--- src/rtl/wb_write_arbiter.sv ---
// Register-file write-port arbiter: pipeline writeback has priority,
// long-latency results queue in a FIFO and drain into idle write slots.
module wb_write_arbiter #(
    parameter int FIFO_DEPTH   = 2,
    parameter int STARVE_LIMIT = 4
) (
    input  logic        clk,
    input  logic        rst_n,
    input  logic        pipe_we,
    input  logic [4:0]  pipe_rd,
    input  logic [31:0] pipe_data,
    input  logic        lu_valid,
    input  logic [4:0]  lu_rd,
    input  logic [31:0] lu_data,
    output logic        lu_ready,
    input  logic        sb_set,
    input  logic [4:0]  sb_set_rd,
    input  logic [4:0]  rs1,
    input  logic [4:0]  rs2,
    input  logic [4:0]  rd_chk,
    output logic        rs1_busy,
    output logic        rs2_busy,
    output logic        rd_busy,
    output logic        stall_req,
    output logic        rf_we,
    output logic [4:0]  rf_waddr,
    output logic [31:0] rf_wdata
);

    localparam int PW = (FIFO_DEPTH > 1) ? $clog2(FIFO_DEPTH) : 1;
    localparam int CW = $clog2(FIFO_DEPTH + 1);
    localparam int AW = $clog2(STARVE_LIMIT + 1);
    localparam logic [CW-1:0] FULL  = CW'(FIFO_DEPTH);
    localparam logic [AW-1:0] LIMIT = AW'(STARVE_LIMIT);

    logic [4:0]    fifo_rd   [FIFO_DEPTH];
    logic [31:0]   fifo_data [FIFO_DEPTH];
    logic [PW-1:0] wptr;
    logic [PW-1:0] rptr;
    logic [CW-1:0] cnt;
    logic [AW-1:0] age;
    logic [31:0]   sb;

    logic        pipe_win;
    logic        has_head;
    logic        full;
    logic        push;
    logic        pop;
    logic [4:0]  head_rd;
    logic [31:0] head_data;

    assign pipe_win  = pipe_we && (pipe_rd != 5'd0);
    assign has_head  = (cnt != '0);
    assign full      = (cnt == FULL);
    assign pop       = !pipe_win && has_head;
    assign push      = lu_valid && !full;
    assign head_rd   = fifo_rd[rptr];
    assign head_data = fifo_data[rptr];

    // Write-port mux: pipeline first, otherwise drain the FIFO head
    always_comb begin
        rf_we    = 1'b0;
        rf_waddr = 5'd0;
        rf_wdata = 32'd0;
        if (!rst_n) begin
            rf_we = 1'b0;
        end else if (pipe_win) begin
            rf_we    = 1'b1;
            rf_waddr = pipe_rd;
            rf_wdata = pipe_data;
        end else if (has_head) begin
            rf_we    = (head_rd != 5'd0);
            rf_waddr = head_rd;
            rf_wdata = head_data;
        end
    end

    assign lu_ready  = rst_n && !full;
    assign stall_req = rst_n && ((age >= LIMIT) || full);
    assign rs1_busy  = rst_n && sb[rs1];
    assign rs2_busy  = rst_n && sb[rs2];
    assign rd_busy   = rst_n && sb[rd_chk];

    // Result storage; contents are only meaningful below cnt
    always_ff @(posedge clk) begin
        if (push) begin
            fifo_rd[wptr]   <= lu_rd;
            fifo_data[wptr] <= lu_data;
        end
    end

    // FIFO pointers and occupancy
    always_ff @(posedge clk or negedge rst_n) begin
        if (!rst_n) begin
            wptr <= '0;
            rptr <= '0;
            cnt  <= '0;
        end else begin
            if (push) wptr <= wptr + PW'(1);
            if (pop)  rptr <= rptr + PW'(1);
            cnt <= cnt + CW'(push) - CW'(pop);
        end
    end

    // Head age: counts cycles the head is held off the port
    always_ff @(posedge clk or negedge rst_n) begin
        if (!rst_n) begin
            age <= '0;
        end else if (pop || !has_head) begin
            age <= '0;
        end else if (age < LIMIT) begin
            age <= age + AW'(1);
        end
    end

    // Scoreboard: a new dispatch overrides a same-cycle retire
    always_ff @(posedge clk or negedge rst_n) begin
        if (!rst_n) begin
            sb <= '0;
        end else begin
            if (pop && (head_rd != 5'd0)) sb[head_rd] <= 1'b0;
            if (sb_set && (sb_set_rd != 5'd0)) sb[sb_set_rd] <= 1'b1;
        end
    end

endmodule

--- config.mk ---
export PLATFORM = ihp-sg13g2
export DESIGN_NAME = wb_write_arbiter
export DESIGN_NICKNAME = d
export VERILOG_FILES = /design/src/rtl/wb_write_arbiter.sv
export SDC_FILE = /design/constraint.sdc
export NUM_CORES = 1
export LEC_CHECK = 0
export ABC_AREA = 1
export BUFFER_PORTS_ARGS = -buffer_cell sg13g2_buf_4
export CORE_MARGIN = 35
export CORE_UTILIZATION = 55
export DETAILED_ROUTE_END_ITERATION = 8
export PLACE_DENSITY = 0.87
export SLEW_MARGIN = 5
export SYNTH_ARGS = -nofsm -noshare
export SYNTH_HDL_FRONTEND = slang
export SYNTH_SLANG_ARGS = --single-unit
--- constraint.sdc ---
create_clock -name clk -period 1.4 [get_ports clk]
set_clock_uncertainty 0.15 [all_clocks]
set_input_delay 0.21 -clock clk [delete_from_list [all_inputs] [get_ports clk]]
set_output_delay 0.21 -clock clk [all_outputs]
set_load 0.02 [all_outputs]
--- ihp-sg13g2_excerpts/config.mk ---
# From ihp-sg13g2/config.mk (excerpt)
# A value set with ?= is a default, which the design's own settings replace.
export DONT_USE_CELLS += \
sg13g2_lgcp_1 \
sg13g2_sighold \
sg13g2_slgcp_1 \
sg13g2_dfrbp_2
export IO_PLACER_V ?= Metal2
export IO_PLACER_H ?= Metal3
export CORE_MARGIN ?= 17.5
export PLACE_DENSITY ?= 0.65
export MIN_ROUTING_LAYER    ?= Metal2
export MAX_ROUTING_LAYER    ?= Metal5
--- ihp-sg13g2_excerpts/tech.lef ---
# From ihp-sg13g2/lef/sg13g2_tech.lef (excerpt)
LAYER Metal1
  TYPE ROUTING ;
  DIRECTION HORIZONTAL ;
  PITCH 0.42 ;
  WIDTH 0.16 ;
END Metal1
LAYER Metal2
  TYPE ROUTING ;
  DIRECTION VERTICAL ;
  PITCH 0.48 ;
  WIDTH 0.20 ;
END Metal2
LAYER Metal3
  TYPE ROUTING ;
  DIRECTION HORIZONTAL ;
  PITCH 0.42 ;
  WIDTH 0.20 ;
END Metal3
LAYER Metal4
  TYPE ROUTING ;
  DIRECTION VERTICAL ;
  PITCH 0.48 ;
  WIDTH 0.20 ;
END Metal4
LAYER Metal5
  TYPE ROUTING ;
  DIRECTION HORIZONTAL ;
  PITCH 0.42 ;
  WIDTH 0.20 ;
END Metal5
# From ihp-sg13g2/lef/sg13g2_stdcell.lef (excerpt)
SITE CoreSite
  CLASS CORE ;
  SIZE 0.48 BY 3.78 ;
END CoreSite
--- ihp-sg13g2_excerpts/setRC.tcl ---
# From ihp-sg13g2/setRC.tcl (excerpt)
# Resistance in kohm and capacitance in pF, per um of wire. Final timing uses extracted values instead.
set_layer_rc -layer Metal2 -resistance 2.53519E-03 -capacitance 1.69121E-04
set_layer_rc -layer Metal3 -resistance 1.54329E-03 -capacitance 1.82832E-04
set_layer_rc -layer Metal4 -resistance 6.31424E-04 -capacitance 1.66454E-04
set_layer_rc -layer Metal5 -resistance 6.84051E-04 -capacitance 8.57431E-05
set_wire_rc -signal -resistance 2.07259E-03 -capacitance 1.73072E-04
set_wire_rc -clock -resistance 2.48603E-03 -capacitance 1.44812E-04
--- ihp-sg13g2_excerpts/cells.lib ---
/* Parts of the Liberty data used for synthesis and timing (excerpt, values as in the source). It
   holds, for a selection of cell families, the type with the most instances after synthesis of the
   first run. Some cells of the worst setup path after synthesis of the first run are included.
   Delay tables are given for some arcs of that path. Other cells, attributes and tables are
   omitted. */
/* ihp-sg13g2/lib/sg13g2_stdcell_typ_1p20V_25C.lib */
library (sg13g2_stdcell_typ_1p20V_25C) {
  delay_model : table_lookup;
  capacitive_load_unit (1,pf);
  leakage_power_unit : "1pW";
  time_unit : "1ns";
  voltage_unit : "1V";
  nom_temperature : 25;
  nom_voltage : 1.2;
  operating_conditions (sg13g2_stdcell_typ_1p20V_25C) {
    process : 1;
    temperature : 25;
    voltage : 1.2;
  }
  lu_table_template (TIMING_DELAY_7x7ds1) {
    variable_1 : input_net_transition;
    variable_2 : total_output_net_capacitance;
  }
  cell (sg13g2_a21oi_1) {
    area : 9.072;
    cell_leakage_power : 114.477;
    pin (Y) {
      direction : "output";
      function : "!((A1*A2)+B1)";
    }
    pin (A1) {
      direction : "input";
      capacitance : 0.00301392;
    }
    pin (A2) {
      direction : "input";
      capacitance : 0.00304949;
    }
    pin (B1) {
      direction : "input";
      capacitance : 0.00287829;
    }
  }
  cell (sg13g2_buf_8) {
    area : 23.5872;
    pin (X) {
      direction : "output";
      function : "A";
      timing () {
        related_pin : "A";
        timing_sense : positive_unate;
        timing_type : combinational;
        cell_rise (TIMING_DELAY_7x7ds1) {
          index_1 ("0.0186, 0.0966, 0.174, 0.3294, 0.6408, 1.263, 2.5074");
          index_2 ("0.001, 0.1872, 0.312, 0.5184, 0.864, 1.44, 2.4");
          values ( \
            "0.0558704, 0.128711, 0.172578, 0.244419, 0.365035, 0.565099, 0.898737", \
            "0.0936785, 0.167695, 0.211413, 0.283443, 0.403843, 0.604508, 0.938082", \
            "0.118276, 0.194256, 0.23788, 0.309986, 0.430223, 0.630608, 0.964049", \
            "0.153844, 0.234287, 0.277558, 0.348997, 0.468887, 0.668695, 1.00243", \
            "0.202884, 0.292883, 0.335451, 0.406911, 0.526009, 0.725633, 1.05896", \
            "0.269509, 0.377137, 0.419155, 0.489546, 0.608051, 0.806617, 1.13888", \
            "0.359444, 0.487487, 0.536873, 0.606497, 0.725066, 0.923544, 1.25452" \
          );
        }
      }
    }
    pin (A) {
      direction : "input";
      capacitance : 0.00856578;
    }
  }
  cell (sg13g2_dfrbpq_1) {
    area : 48.9888;
    cell_leakage_power : 510.516;
    pin (Q) {
      direction : "output";
      function : "IQ";
    }
    pin (CLK) {
      direction : "input";
      capacitance : 0.00276968;
    }
    pin (D) {
      direction : "input";
      capacitance : 0.00141962;
    }
    pin (RESET_B) {
      direction : "input";
      capacitance : 0.00508666;
    }
    ff (IQ,IQN) {
      clear : "RESET_B'";
      clocked_on : "CLK";
      next_state : "D";
    }
  }
  cell (sg13g2_inv_1) {
    area : 5.4432;
    cell_leakage_power : 63.0032;
    pin (Y) {
      direction : "output";
      function : "!(A)";
    }
    pin (A) {
      direction : "input";
      capacitance : 0.00286745;
    }
  }
  cell (sg13g2_inv_4) {
    area : 10.8864;
    pin (Y) {
      direction : "output";
      function : "!(A)";
      timing () {
        related_pin : "A";
        timing_sense : negative_unate;
        timing_type : combinational;
        cell_rise (TIMING_DELAY_7x7ds1) {
          index_1 ("0.0186, 0.0966, 0.174, 0.3294, 0.6408, 1.263, 2.5074");
          index_2 ("0.001, 0.0936, 0.156, 0.2592, 0.432, 0.72, 1.2");
          values ( \
            "0.01671, 0.0844096, 0.127816, 0.19952, 0.319393, 0.519524, 0.852236", \
            "0.031066, 0.126824, 0.17191, 0.243966, 0.363921, 0.563875, 0.897199", \
            "0.0379709, 0.16034, 0.210845, 0.285806, 0.406411, 0.6062, 0.939507", \
            "0.0459545, 0.212193, 0.275806, 0.363018, 0.491678, 0.694287, 1.02737", \
            "0.0547583, 0.287164, 0.373185, 0.487323, 0.642389, 0.864387, 1.20605", \
            "0.0626853, 0.384039, 0.507319, 0.662527, 0.868879, 1.14411, 1.53181", \
            "0.0663318, 0.503964, 0.678712, 0.903827, 1.19042, 1.56368, 2.05668" \
          );
        }
      }
    }
    pin (A) {
      direction : "input";
      capacitance : 0.0112211;
    }
  }
  cell (sg13g2_nand2_1) {
    area : 7.2576;
    cell_leakage_power : 81.2456;
    pin (Y) {
      direction : "output";
      function : "!(A*B)";
    }
    pin (A) {
      direction : "input";
      capacitance : 0.00288593;
    }
    pin (B) {
      direction : "input";
      capacitance : 0.00297812;
    }
  }
  cell (sg13g2_nor3_2) {
    area : 16.3296;
    pin (Y) {
      direction : "output";
      function : "!(A+B+C)";
      timing () {
        related_pin : "A";
        timing_sense : negative_unate;
        timing_type : combinational;
        cell_rise (TIMING_DELAY_7x7ds1) {
          index_1 ("0.0186, 0.0966, 0.174, 0.3294, 0.6408, 1.263, 2.5074");
          index_2 ("0.001, 0.0468, 0.078, 0.1296, 0.216, 0.36, 0.6");
          values ( \
            "0.0698204, 0.274513, 0.411829, 0.638429, 1.01783, 1.65016, 2.70379", \
            "0.0948904, 0.301871, 0.439684, 0.66699, 1.04692, 1.67923, 2.73304", \
            "0.109775, 0.323608, 0.461461, 0.688967, 1.06903, 1.70201, 2.75691", \
            "0.128533, 0.362803, 0.502901, 0.731004, 1.11134, 1.74478, 2.79978", \
            "0.149125, 0.428172, 0.57874, 0.814054, 1.19694, 1.83053, 2.88534", \
            "0.168562, 0.527175, 0.698296, 0.957682, 1.35908, 2.00138, 3.05584", \
            "0.199321, 0.666973, 0.881741, 1.18385, 1.63132, 2.31513, 3.39595" \
          );
        }
      }
    }
    pin (A) {
      direction : "input";
      capacitance : 0.00575969;
    }
    pin (B) {
      direction : "input";
      capacitance : 0.0057518;
    }
    pin (C) {
      direction : "input";
      capacitance : 0.00557185;
    }
  }
  cell (sg13g2_o21ai_1) {
    area : 9.072;
    cell_leakage_power : 126.64;
    pin (Y) {
      direction : "output";
      function : "!((A1+A2)*B1)";
    }
    pin (A1) {
      direction : "input";
      capacitance : 0.00337155;
    }
    pin (A2) {
      direction : "input";
      capacitance : 0.0033406;
    }
    pin (B1) {
      direction : "input";
      capacitance : 0.00320963;
    }
  }
}
---- Cells and area after synthesis of the first run, for the excerpt's cell types ----
instances and area
  cell                           count  area of all instances (um^2)
  nand2_1                        241    1749.1
  o21ai_1                        120    1088.6
  dfrbpq_1                       112    5486.7
  inv_1                          89     484.4
  a21oi_1                        83     753.0
  nor3_2                         10     163.3
  buf_8                          4      94.3
  inv_4                          2      21.8
  types not in the excerpt (18)  275    2518.3
  total                          936    12359.6

---- Cell delays on the worst setup path before layout of the first run ----
Ideal clock, no wire load.
start of the path
  path type ............................... in2out
  arrival at the input port ............... 0.2100 ns
arcs
  cell      pins   edge in and out  input transition (ns)  output load (pF)  arc delay (ns)
  nor3_2    A->Y   fall->rise       0.0000                 0.0057            0.0847
  nand2_2   A->Y   rise->fall       0.0710                 0.0055            0.0530
  nand2_2   A->Y   fall->rise       0.0386                 0.0117            0.0421
  nand2_2   A->Y   rise->fall       0.0372                 0.0240            0.0858
  inv_4     A->Y   fall->rise       0.0848                 0.0144            0.0421
  buf_8     A->X   rise->rise       0.0339                 0.0325            0.0756
  buf_2     A->X   rise->rise       0.0302                 0.0314            0.1084
  nand2b_1  B->Y   rise->fall       0.0744                 0.0030            0.0640
  a21oi_1   A1->Y  fall->rise       0.0384                 0.0200            0.1667
end of the path
  data arrival time ....................... 0.9324 ns
  data required time ...................... 1.0400 ns
  slack ................................... 0.1076 ns

==> metrics.yaml, run 1 <==
run_status: "finished, violations left"
violations: "fanout limit, setup timing"
fin_crit_sh: 1.22
hold_class: "input port to flip-flop"
slowest_stage: "dfrbpq_2"
syn_area_um2: 12400
vias: 8990
grt_pass1_wl_um: 57500
gp_congestion: 0.568
cts-root-buf: "buf_8"
clk_pin_slew_worst_paths_ps: 30
numCtsBuffers: 17
portBuffers: 141
firstDrtPassIters: 5
synth_top_area_frac: 0.444
die_h_um: 220
cts_max_path_buffers: 2
hpwl_um: 25600
cp-start-kind: "flip-flop"
die_w_um: 220
grt_max_degree: 17
path_cells: "buf_8 -> buf_16 -> buf_1 -> buf_8 -> nor2b_1 -> a21oi_1 -> nand2b_2 -> a21oi_2 -> buf_8"
hold_violations: 0
syn_to_final_growth_pct: 52.1
final_cell_mix: "nand2_1, buf_4, o21ai_1"
p_leak_nw: 400
maxCapViolCount: 0
placement.setup.worst_slack_ps: -38.9
worstMarginPinSlew_ps: 509
core_um2: 21500
ys_seq_area_frac: 0.444
wire_per_inst_um: 36.3
cp.required_ps: 1040
cts_max_level: 4
num_antenna_cells: 0
rsz0062_at_grt: "yes"
critPathMaxFanout: 7
cpMostUsedCell: "buf_8"
clock_sinks: 112
num_tap_cells: 0
drv_fanout: 1
layout_commonest_cell: "nand2_1"
netlist_instances: 936
synth.area.top_cells: "dfrbpq_1, nand2_1, o21ai_1"
cts_tree: "done"
fin_tns_setup_ps: -10630
crit_type: "flip-flop to output pin"
nNetsFinal: 1410
end_kind: "output pin"
grt_pass1_vias: 7623
syn_avg_cell_area_um2: 13.2
maxSlewHeadroom: 0.797
drc: 0
rows: 38
fmax_ghz: 0.584
setup_viol: 64
clk_latency_ps: 300
maxSlewViolCount: 0
grt_usage: 0.105
final_layout_size_suffix_gt1_frac: 0.318
wl_metal4_um: 8140
grt_overflow: 0
drtIter0Drc: 1014
netlist-cell-type-count: 26
cpPeakStageDelay_ps: 240
wl_metal3_um: 17600
die-area_um2: 48400
power.density_nw_per_um2: 924
layout_setup_ws_ps: -313
yosys_warnings: 1
routed_wl_um: 47500
ys.flop_type: "dfrbpq_1"
cp.arrival_ps: 1350
ant_nets: 0
initial_core_util: 0.575
fin_crit_ps: 1710
top_level_ports: 142
antenna_found_initial: 0
drt-metal2-wl_um: 21500
synth-seq-cells: 112
vias_per_cell: 6.87
yosysTopAreaCell: "dfrbpq_1"
irDropWorstVdd_v: 0.0192
[layout make-up]
class | instances | area, um2
multi-input combinational | 672 | 6290
timing repair buffer | 335 | 5040
tie | 74 | 537
clock buffer | 17 | 749
inverter | 99 | 655
fill | 574 | 2720
sequential | 112 | 5530
[flip-flops by register name, indices dropped and copies added, names as in the netlist]
register	flops
sb	31
fifo_data	64
fifo_rd	10
cnt	2
wptr	1
age	3
rptr	1
[metal layers]
layer	track usage	part of all wire
Metal3	0.143	0.37
Metal5	0	0.0053
Metal4	0.0156	0.17
Metal2	0.275	0.45
[metrics by stage]
step	total power [mW]	hold WS, ps	instance area [um2]	util	cells
after floorplan	9.85	115	12900	-	1009
after global placement	11.3	126	15500	0.720	1210
after detailed placement	11.5	131	15500	0.720	1211
after CTS	15.2	28.1	17800	0.826	1295
after global routing	17.8	60.0	18800	0.874	1309
final	17.4	75.9	18800	0.874	1309
[where the power goes]
part / total [mW] / switching (mW) / internal [mW]
clock: 2.71 / 0.995 / 1.71
sequential: 7.20 / 0.825 / 6.37
combinational: 7.46 / 3.92 / 3.54
total: 17.4 / 5.74 / 11.6
[cell families after synthesis]
group / Yosys count / share of synthesized area
AOI/OAI and AO/OA: 206 / 0.152
xor gates and xnor gates: 6 / 0.00705
buffers and inverters: 151 / 0.0890
DFF: 112 / 0.444
other: 1 / 0.000587
and+or+nand+nor: 460 / 0.308
[final timing paths]
kind	from	end	slack [ps]	cells past startpoint
min in group asynchronous	rst_n	sb[6]$_DFF_PN0_	90	2
worst min-delay path	sb_set_rd[3]	sb[20]$_DFF_PN0_	80	4
worst max register to register	rptr$_DFFE_PN0P_	sb[12]$_DFF_PN0_	-160	12
worst min register to register	fifo_data[0][18]$_DFFE_PP_	fifo_data[0][18]$_DFFE_PP_	140	2
max in group asynchronous	rst_n	sb[20]$_DFF_PN0_	520	4
worst max-delay path	rptr$_DFFE_PN0P_	rf_wdata[8]	-310	9
[synth_stat cells (all sizes together), types with 5 or more instances]
| cell type | n |
|---|---|
| nor2 | 28 |
| dfrbpq | 112 |
| nand3 | 61 |
| nor3 | 31 |
| xnor2 | 5 |
| inv | 99 |
| buf | 52 |
| o21ai | 120 |
| nand2b | 48 |
| a21oi | 83 |
| nor2b | 40 |
| nand2 | 246 |
[worst max-delay path: cells and delay by family (launching register included)]
kind	cells	cell delay, ps
AO/OA/AOI/OAI	2	130
buffers and inverters	5	450
flip-flops	1	240
AND/OR/NAND/NOR	2	220
[what timing repair did]
action	4_1_cts	5_1_grt
hold buffers	38	0
endpoints found under the hold margin	75	0
setup endpoints to repair	55	143
pin swaps	17	62
setup buffers	29	25
gates resized for setup	108	171
Note: power is estimated with default switching activity, not from simulation.
==> run 2: changes to the inputs <==
==> constraint.sdc (replaced) <==
create_clock -name clk -period 1.4 [get_ports clk]
set_clock_uncertainty 0.15 [all_clocks]
set_input_delay 0.21 -clock clk [delete_from_list [all_inputs] [get_ports clk]]
set_output_delay 0.21 -clock clk [all_outputs]
set_load 0.05 [all_outputs]
==> metrics.yaml, run 2 (same netlist as run 1, synthesis figures left out) <==
maxCapViolCount: 0  # unchanged
fmax_ghz: 0.606  # was 0.584 GHz
drc: 0  # unchanged
nFillCells: 612  # was 574
critPathMaxFanout: 6  # was 7
metal3_usage: 0.144  # was 0.143
fin_tns_setup_ps: -7570  # was -10,630 ps
initial_core_util: 0.575  # unchanged
largest_register_ffs: 64  # unchanged
core_um2: 21500  # unchanged
die_w_um: 220  # unchanged
layout_commonest_cell: "nand2_1"  # unchanged
maxSlewViolCount: 0  # unchanged
fin_crit_ps: 1650  # was 1710 ps
grt_pass1_wl_um: 56400  # was 57,500 um
hold_violations: 0  # unchanged
num_antenna_cells: 0  # unchanged
violations: "fanout limit, setup timing"  # unchanged
maxSlewHeadroom: 0.810  # was 0.797
cp.arrival_ps: 1290  # was 1350 ps
setup_viol: 68  # was 64
syn_to_final_growth_pct: 51.8  # was 52.1%
irDropWorstVdd_v: 0.0232  # was 0.0192 V
clk_latency_ps: 300  # about the same
antenna_found_initial: 0  # unchanged
largestRegisters: "fifo_data (64), sb (31), fifo_rd (10)"  # unchanged
top_level_ports: 142  # unchanged
vias_per_cell: 6.31  # was 6.87
vias: 8201  # was 8,990
die-area_um2: 48400  # unchanged
numCtsBuffers: 17  # unchanged
drv_fanout: 1  # unchanged
hold_ws_ps: 58.9  # was 75.9 ps
power.density_nw_per_um2: 902  # was 924 nW/um2
cts_max_path_buffers: 2  # unchanged
grt_overflow: 0  # unchanged
nNetsFinal: 1400  # was 1,410
end_kind: "output pin"  # unchanged
total_power_mw: 16.9  # was 17.4 mW
num_tap_cells: 0  # unchanged
cts-root-buf: "buf_8"  # unchanged
grt_pass1_vias: 7657  # was 7,623
rows: 38  # unchanged
grt_max_degree: 17  # unchanged
final_layout_size_suffix_gt1_frac: 0.313  # was 0.318
wire_per_inst_um: 32.1  # was 36.3 um
final_util: 0.872  # was 0.874
p_leak_nw: 398  # was 400 nW
routed_wl_um: 41700  # was 47,500 um
grt_usage: 0.102  # was 0.105
top_usage_layer: "Metal2"  # unchanged
crit_type: "flip-flop to output pin"  # unchanged
cts_max_level: 4  # unchanged
r2r_slack_ps: -100  # was -160 ps
ant_nets: 0  # unchanged
run_status: "finished, violations left"  # unchanged
cp.required_ps: 1040  # about the same
cts_tree: "done"  # unchanged
portBuffers: 141  # unchanged
layout_setup_ws_ps: -249  # was -313 ps
rsz0062_at_grt: "yes"  # unchanged
gp_congestion: 0.574  # was 0.568
hold_class: "input port to flip-flop"  # unchanged
drtIter0Drc: 818  # was 1,014
top_register: "fifo_data"  # unchanged
final_cell_mix: "nand2_1, o21ai_1, buf_4"  # was nand2_1, buf_4, o21ai_1
placement.setup.worst_slack_ps: -71.2  # was -38.9 ps
hpwl_um: 25100  # was 25,600 um
die_h_um: 220  # unchanged
worstMarginPinSlew_ps: 476  # was 509 ps
firstDrtPassIters: 5  # unchanged
use_metal4: 0.00820  # was 0.0156
grt.metal2_usage: 0.270  # was 0.275
fin_crit_sh: 1.18  # was 1.22
cp-start-kind: "flip-flop"  # unchanged
clk_pin_slew_worst_paths_ps: 30  # about the same
clock_sinks: 112  # unchanged
==> run 2: worst max-delay path: stages, from the launching register on <==
cell and delay (ps):
dfrbpq_2 190, nand2b_2 110, nand2_2 90, inv_4 80
buf_16 90, buf_16 70, nand2b_1 100, a21oi_2 130
buf_8 120
==> run 2: layer usage <==
metal   up-vias  wire length, um
Metal5        -              180
Metal3      629            15800
Metal2     3791            20900
Metal4       23             4760
Metal1     3758                -
==> run 2: worst paths after layout <==
| check | startpoint | end | cells past startpoint |
|---|---|---|---|
| setup / recovery | cnt[1]$_DFF_PN0_ | rf_wdata[10] | 8 |
| hold / removal | sb_set_rd[3] | sb[23]$_DFF_PN0_ | 4 |
| setup reg to reg | rptr$_DFFE_PN0P_ | sb[31]$_DFF_PN0_ | 11 |
| hold reg to reg | fifo_data[0][27]$_DFFE_PP_ | fifo_data[0][27]$_DFFE_PP_ | 2 |
| max in group asynchronous | rst_n | sb[14]$_DFF_PN0_ | 4 |
| min in group asynchronous | rst_n | sb[22]$_DFF_PN0_ | 2 |
==> run 2: power breakdown <==
part           total [mW]  internal, mW  switching [mW]
logic                7.19          3.32            3.87
clock network        2.65          1.71           0.936
registers            7.09          6.36           0.728
total                16.9          11.4            5.54
==> run 2: per-stage QoR <==
| step | instances | cell area [um2] |
|---|---|---|
| final | 1299 | 18800 |
| after detailed placement | 1220 | 15900 |
| after global routing | 1299 | 18800 |
| after global placement | 1220 | 15900 |
| after CTS | 1299 | 18300 |
| after floorplan | 1009 | 13100 |
==> run 2: layout make-up <==
cell class	instances	area (um2)	area share
multi-input combinational	672	6280	0.335
clock buffer	17	749	0.0399
tie	74	537	0.0286
sequential	112	5520	0.294
timing repair buffer	325	5040	0.269
inverter	99	635	0.0339
==> run 2: timing repair <==
action	in CTS	in global routing
hold buffers	38	0
setup buffers	24	11
cloned	0	0
gates resized for setup	123	106
endpoints found under the hold margin	75	0
setup endpoints to repair	41	132
pin swaps	27	46
==> run 3: changes to the inputs <==
--- a/config.mk
+++ b/config.mk
@@ -7,7 +7,7 @@
 export LEC_CHECK = 0
 export ABC_AREA = 1
 export BUFFER_PORTS_ARGS = -buffer_cell sg13g2_buf_4
-export CORE_MARGIN = 35
+export CORE_MARGIN = 24
 export CORE_UTILIZATION = 55
 export DETAILED_ROUTE_END_ITERATION = 8
 export PLACE_DENSITY = 0.87
==> constraint.sdc (replaced) <==
create_clock -name clk -period 1.87 [get_ports clk]
set_clock_uncertainty 0.15 [all_clocks]
set_input_delay 0.2805 -clock clk [delete_from_list [all_inputs] [get_ports clk]]
set_output_delay 0.2805 -clock clk [all_outputs]
set_load 0.05 [all_outputs]
==> metrics.yaml, run 3 (same netlist as run 1, synthesis figures left out) <==
total_power_mw: 10.6  # was 16.9 mW
top_register: "fifo_data"  # unchanged
die_w_um: 198  # was 220 um
power.density_nw_per_um2: 667  # was 902 nW/um2
clk_latency_ps: 300  # about the same
top_level_ports: 142  # unchanged
crit_type: "flip-flop to output pin"  # unchanged
end_kind: "output pin"  # unchanged
portBuffers: 141  # unchanged
die_h_um: 198  # was 220 um
core_um2: 22100  # was 21,500 um2
fin_crit_sh: 0.977
cp-start-kind: "flip-flop"  # unchanged
vias_per_cell: 5.76  # was 6.31
grt_pass1_wl_um: 44300  # was 56,400 um
maxSlewViolCount: 0  # unchanged
power.internal_mw: 7.44  # was 11.4 mW
cts_tree: "done"  # unchanged
p_leak_nw: 499  # was 398 nW
largestRegisters: "fifo_data (64), sb (31), fifo_rd (10)"  # unchanged
irDropWorstVdd_v: 0.00912  # was 0.0232 V
die-area_um2: 39200  # was 48,400 um2
firstDrtPassIters: 5  # unchanged
syn_to_final_growth_pct: 28.8  # was 51.8%
hold_class: "input port to flip-flop"  # unchanged
antenna_found_initial: 0  # unchanged
cts-root-buf: "buf_8"  # unchanged
numCtsBuffers: 17  # unchanged
numPlacedInstances: 1184  # was 1,220
num_antenna_cells: 0  # unchanged
final_cell_mix: "nand2_1, buf_4, o21ai_1"  # was nand2_1, o21ai_1, buf_4
final_layout_size_suffix_gt1_frac: 0.172  # was 0.313
critPathMaxFanout: 8  # was 6
p_comb_frac: 0.332  # was 0.425
maxCapViolCount: 0  # unchanged
drv_fanout: 1  # unchanged
grt_pass1_vias: 6779  # was 7,657
maxSlewHeadroom: 0.796  # was 0.810
cpPeakStageDelay_ps: 230  # was 190 ps
layout_commonest_cell: "nand2_1"  # unchanged
clk_pin_slew_worst_paths_ps: 30  # about the same
gp_congestion: 0.588  # was 0.574
slowest_stage: "dfrbpq_2"  # unchanged
clock_sinks: 112  # unchanged
sequentialPowerShare: 0.487  # was 0.419
ant_nets: 0  # unchanged
grt_overflow: 0  # unchanged
setup_viol: 0  # was 68
switching_share: 0.300  # was 0.327
fin_crit_ps: 1830
cts_max_level: 4  # unchanged
cp.arrival_ps: 1400  # was 1290 ps
run_status: "finished, violations left"  # unchanged
grt_usage: 0.0979  # was 0.102
path_cells: "buf_4 -> nor2_1 -> nand2b_2 -> nand2_1 -> nor2_2 -> inv_2 -> o21ai_1 -> a21oi_2 -> buf_8"  # was nand2b_2 -> nand2_2 -> inv_4 -> buf_16 -> buf_16 -> nand2b_1 -> a21oi_2 -> buf_8
routed_wl_um: 28500  # was 41,700 um
violations: "fanout limit"  # was fanout limit, setup timing
hold_violations: 0  # unchanged
finalNonFillerCells: 1204  # was 1,299
hpwl_um: 23000  # was 25,100 um
worstMarginPinSlew_ps: 512  # was 476 ps
cts_max_path_buffers: 2  # unchanged
fmax_ghz: 0.548
wire_per_inst_um: 23.7  # was 32.1 um
rows: 39  # was 38
initial_core_util: 0.560  # was 0.575
grt_max_degree: 17  # unchanged
num_tap_cells: 0  # unchanged
vias: 6939  # was 8,201
switching_power_mw: 3.19  # was 5.54 mW
postCtsHoldBufs: 0  # was 38
drtIter0Drc: 409  # was 818
cp.required_ps: 1440  # was 1040 ps
pwr-share-clk: 0.180  # was 0.156
nNetsFinal: 1305  # was 1,400
largest_register_ffs: 64  # unchanged
drc: 0  # unchanged
## run 3: cell count changes in the layout (fill, tap and decap cells not counted), moves of 15 or more
cell,change
buf_2,-23
dfrbpq_2,-16
dlygate4sd3_1,-38
a21oi_1,+42
a21oi_2,-42
dfrbpq_1,+16
inv_2,-16
nor2_2,-15
inv_1,+23
nor2_1,+15
buf_8,-58
nor2b_2,-16
buf_4,+33
nor2b_1,+16
## run 3: critical path, delay by kind of cell (launching register included)
kind                   cells  cell delay, ps
DFF                        1             230
AOI/OAI and AO/OA          2             220
and+or+nand+nor            4             350
buffers and inverters      3             300
## run 3: metal layers
layer	GRT usage	wire length, um	up-vias
Metal1	-	-	3568
Metal2	0.244	14300	3099
Metal3	0.155	12700	263
Metal4	0.00283	1480	9
Metal5	0	39	-
## run 3: worst paths after layout
check                                      startpoint                    endpoint  slack [ps]  cells after the start
setup / recovery                     rptr$_DFFE_PN0P_                       rf_we          40                      9
hold / removal                             lu_data[3]   fifo_data[1][3]$_DFFE_PP_          20                      3
setup reg to reg                     rptr$_DFFE_PN0P_            sb[16]$_DFF_PN0_         330                      9
hold reg to reg            fifo_data[0][15]$_DFFE_PP_  fifo_data[0][15]$_DFFE_PP_         140                      2
min in group asynchronous                       rst_n             sb[6]$_DFF_PN0_         240                      2
max in group asynchronous                       rst_n            sb[25]$_DFF_PN0_         840                      4
## run 3: final cells by class
type                       instances  area [um2]
clock buffer                      17         749
fill                            1037        6150
inverter                          99         568
multi-input combinational        672        5780
sequential                       112        5490
tie                               74         537
timing repair buffer             230        2800
## run 3: through the flow
step,cell area (um2),TNS [ps],hold slack [ps],setup slack (ps),utilization
after global routing,15900,-6.25,6.06,-6.25,0.721
after global placement,15100,0,125,150,0.684
after floorplan,12900,0,115,263,-
after CTS,15800,0,6.57,1.35,0.718
after detailed placement,15100,0,129,112,0.684
final,15900,0,21.7,43.9,0.721
## run 3: power by group through the flow
stage | Clock [mW] | Sequential [mW] | Combinational (mW)
5_1_grt | 2.02 | 5.25 | 3.88
2_1_floorplan | 0 | 5.01 | 2.54
3_5_place_dp | 0 | 5.18 | 3.39
4_1_cts | 1.94 | 5.17 | 3.45
6_report | 1.92 | 5.18 | 3.53
3_3_place_gp | 0 | 5.15 | 3.31
## run 3: what timing repair did
action / CTS / global route
setup endpoints to repair: 6 / 28
setup buffers: 0 / 3
gates resized for setup: 3 / 11
pin swaps: 0 / 2
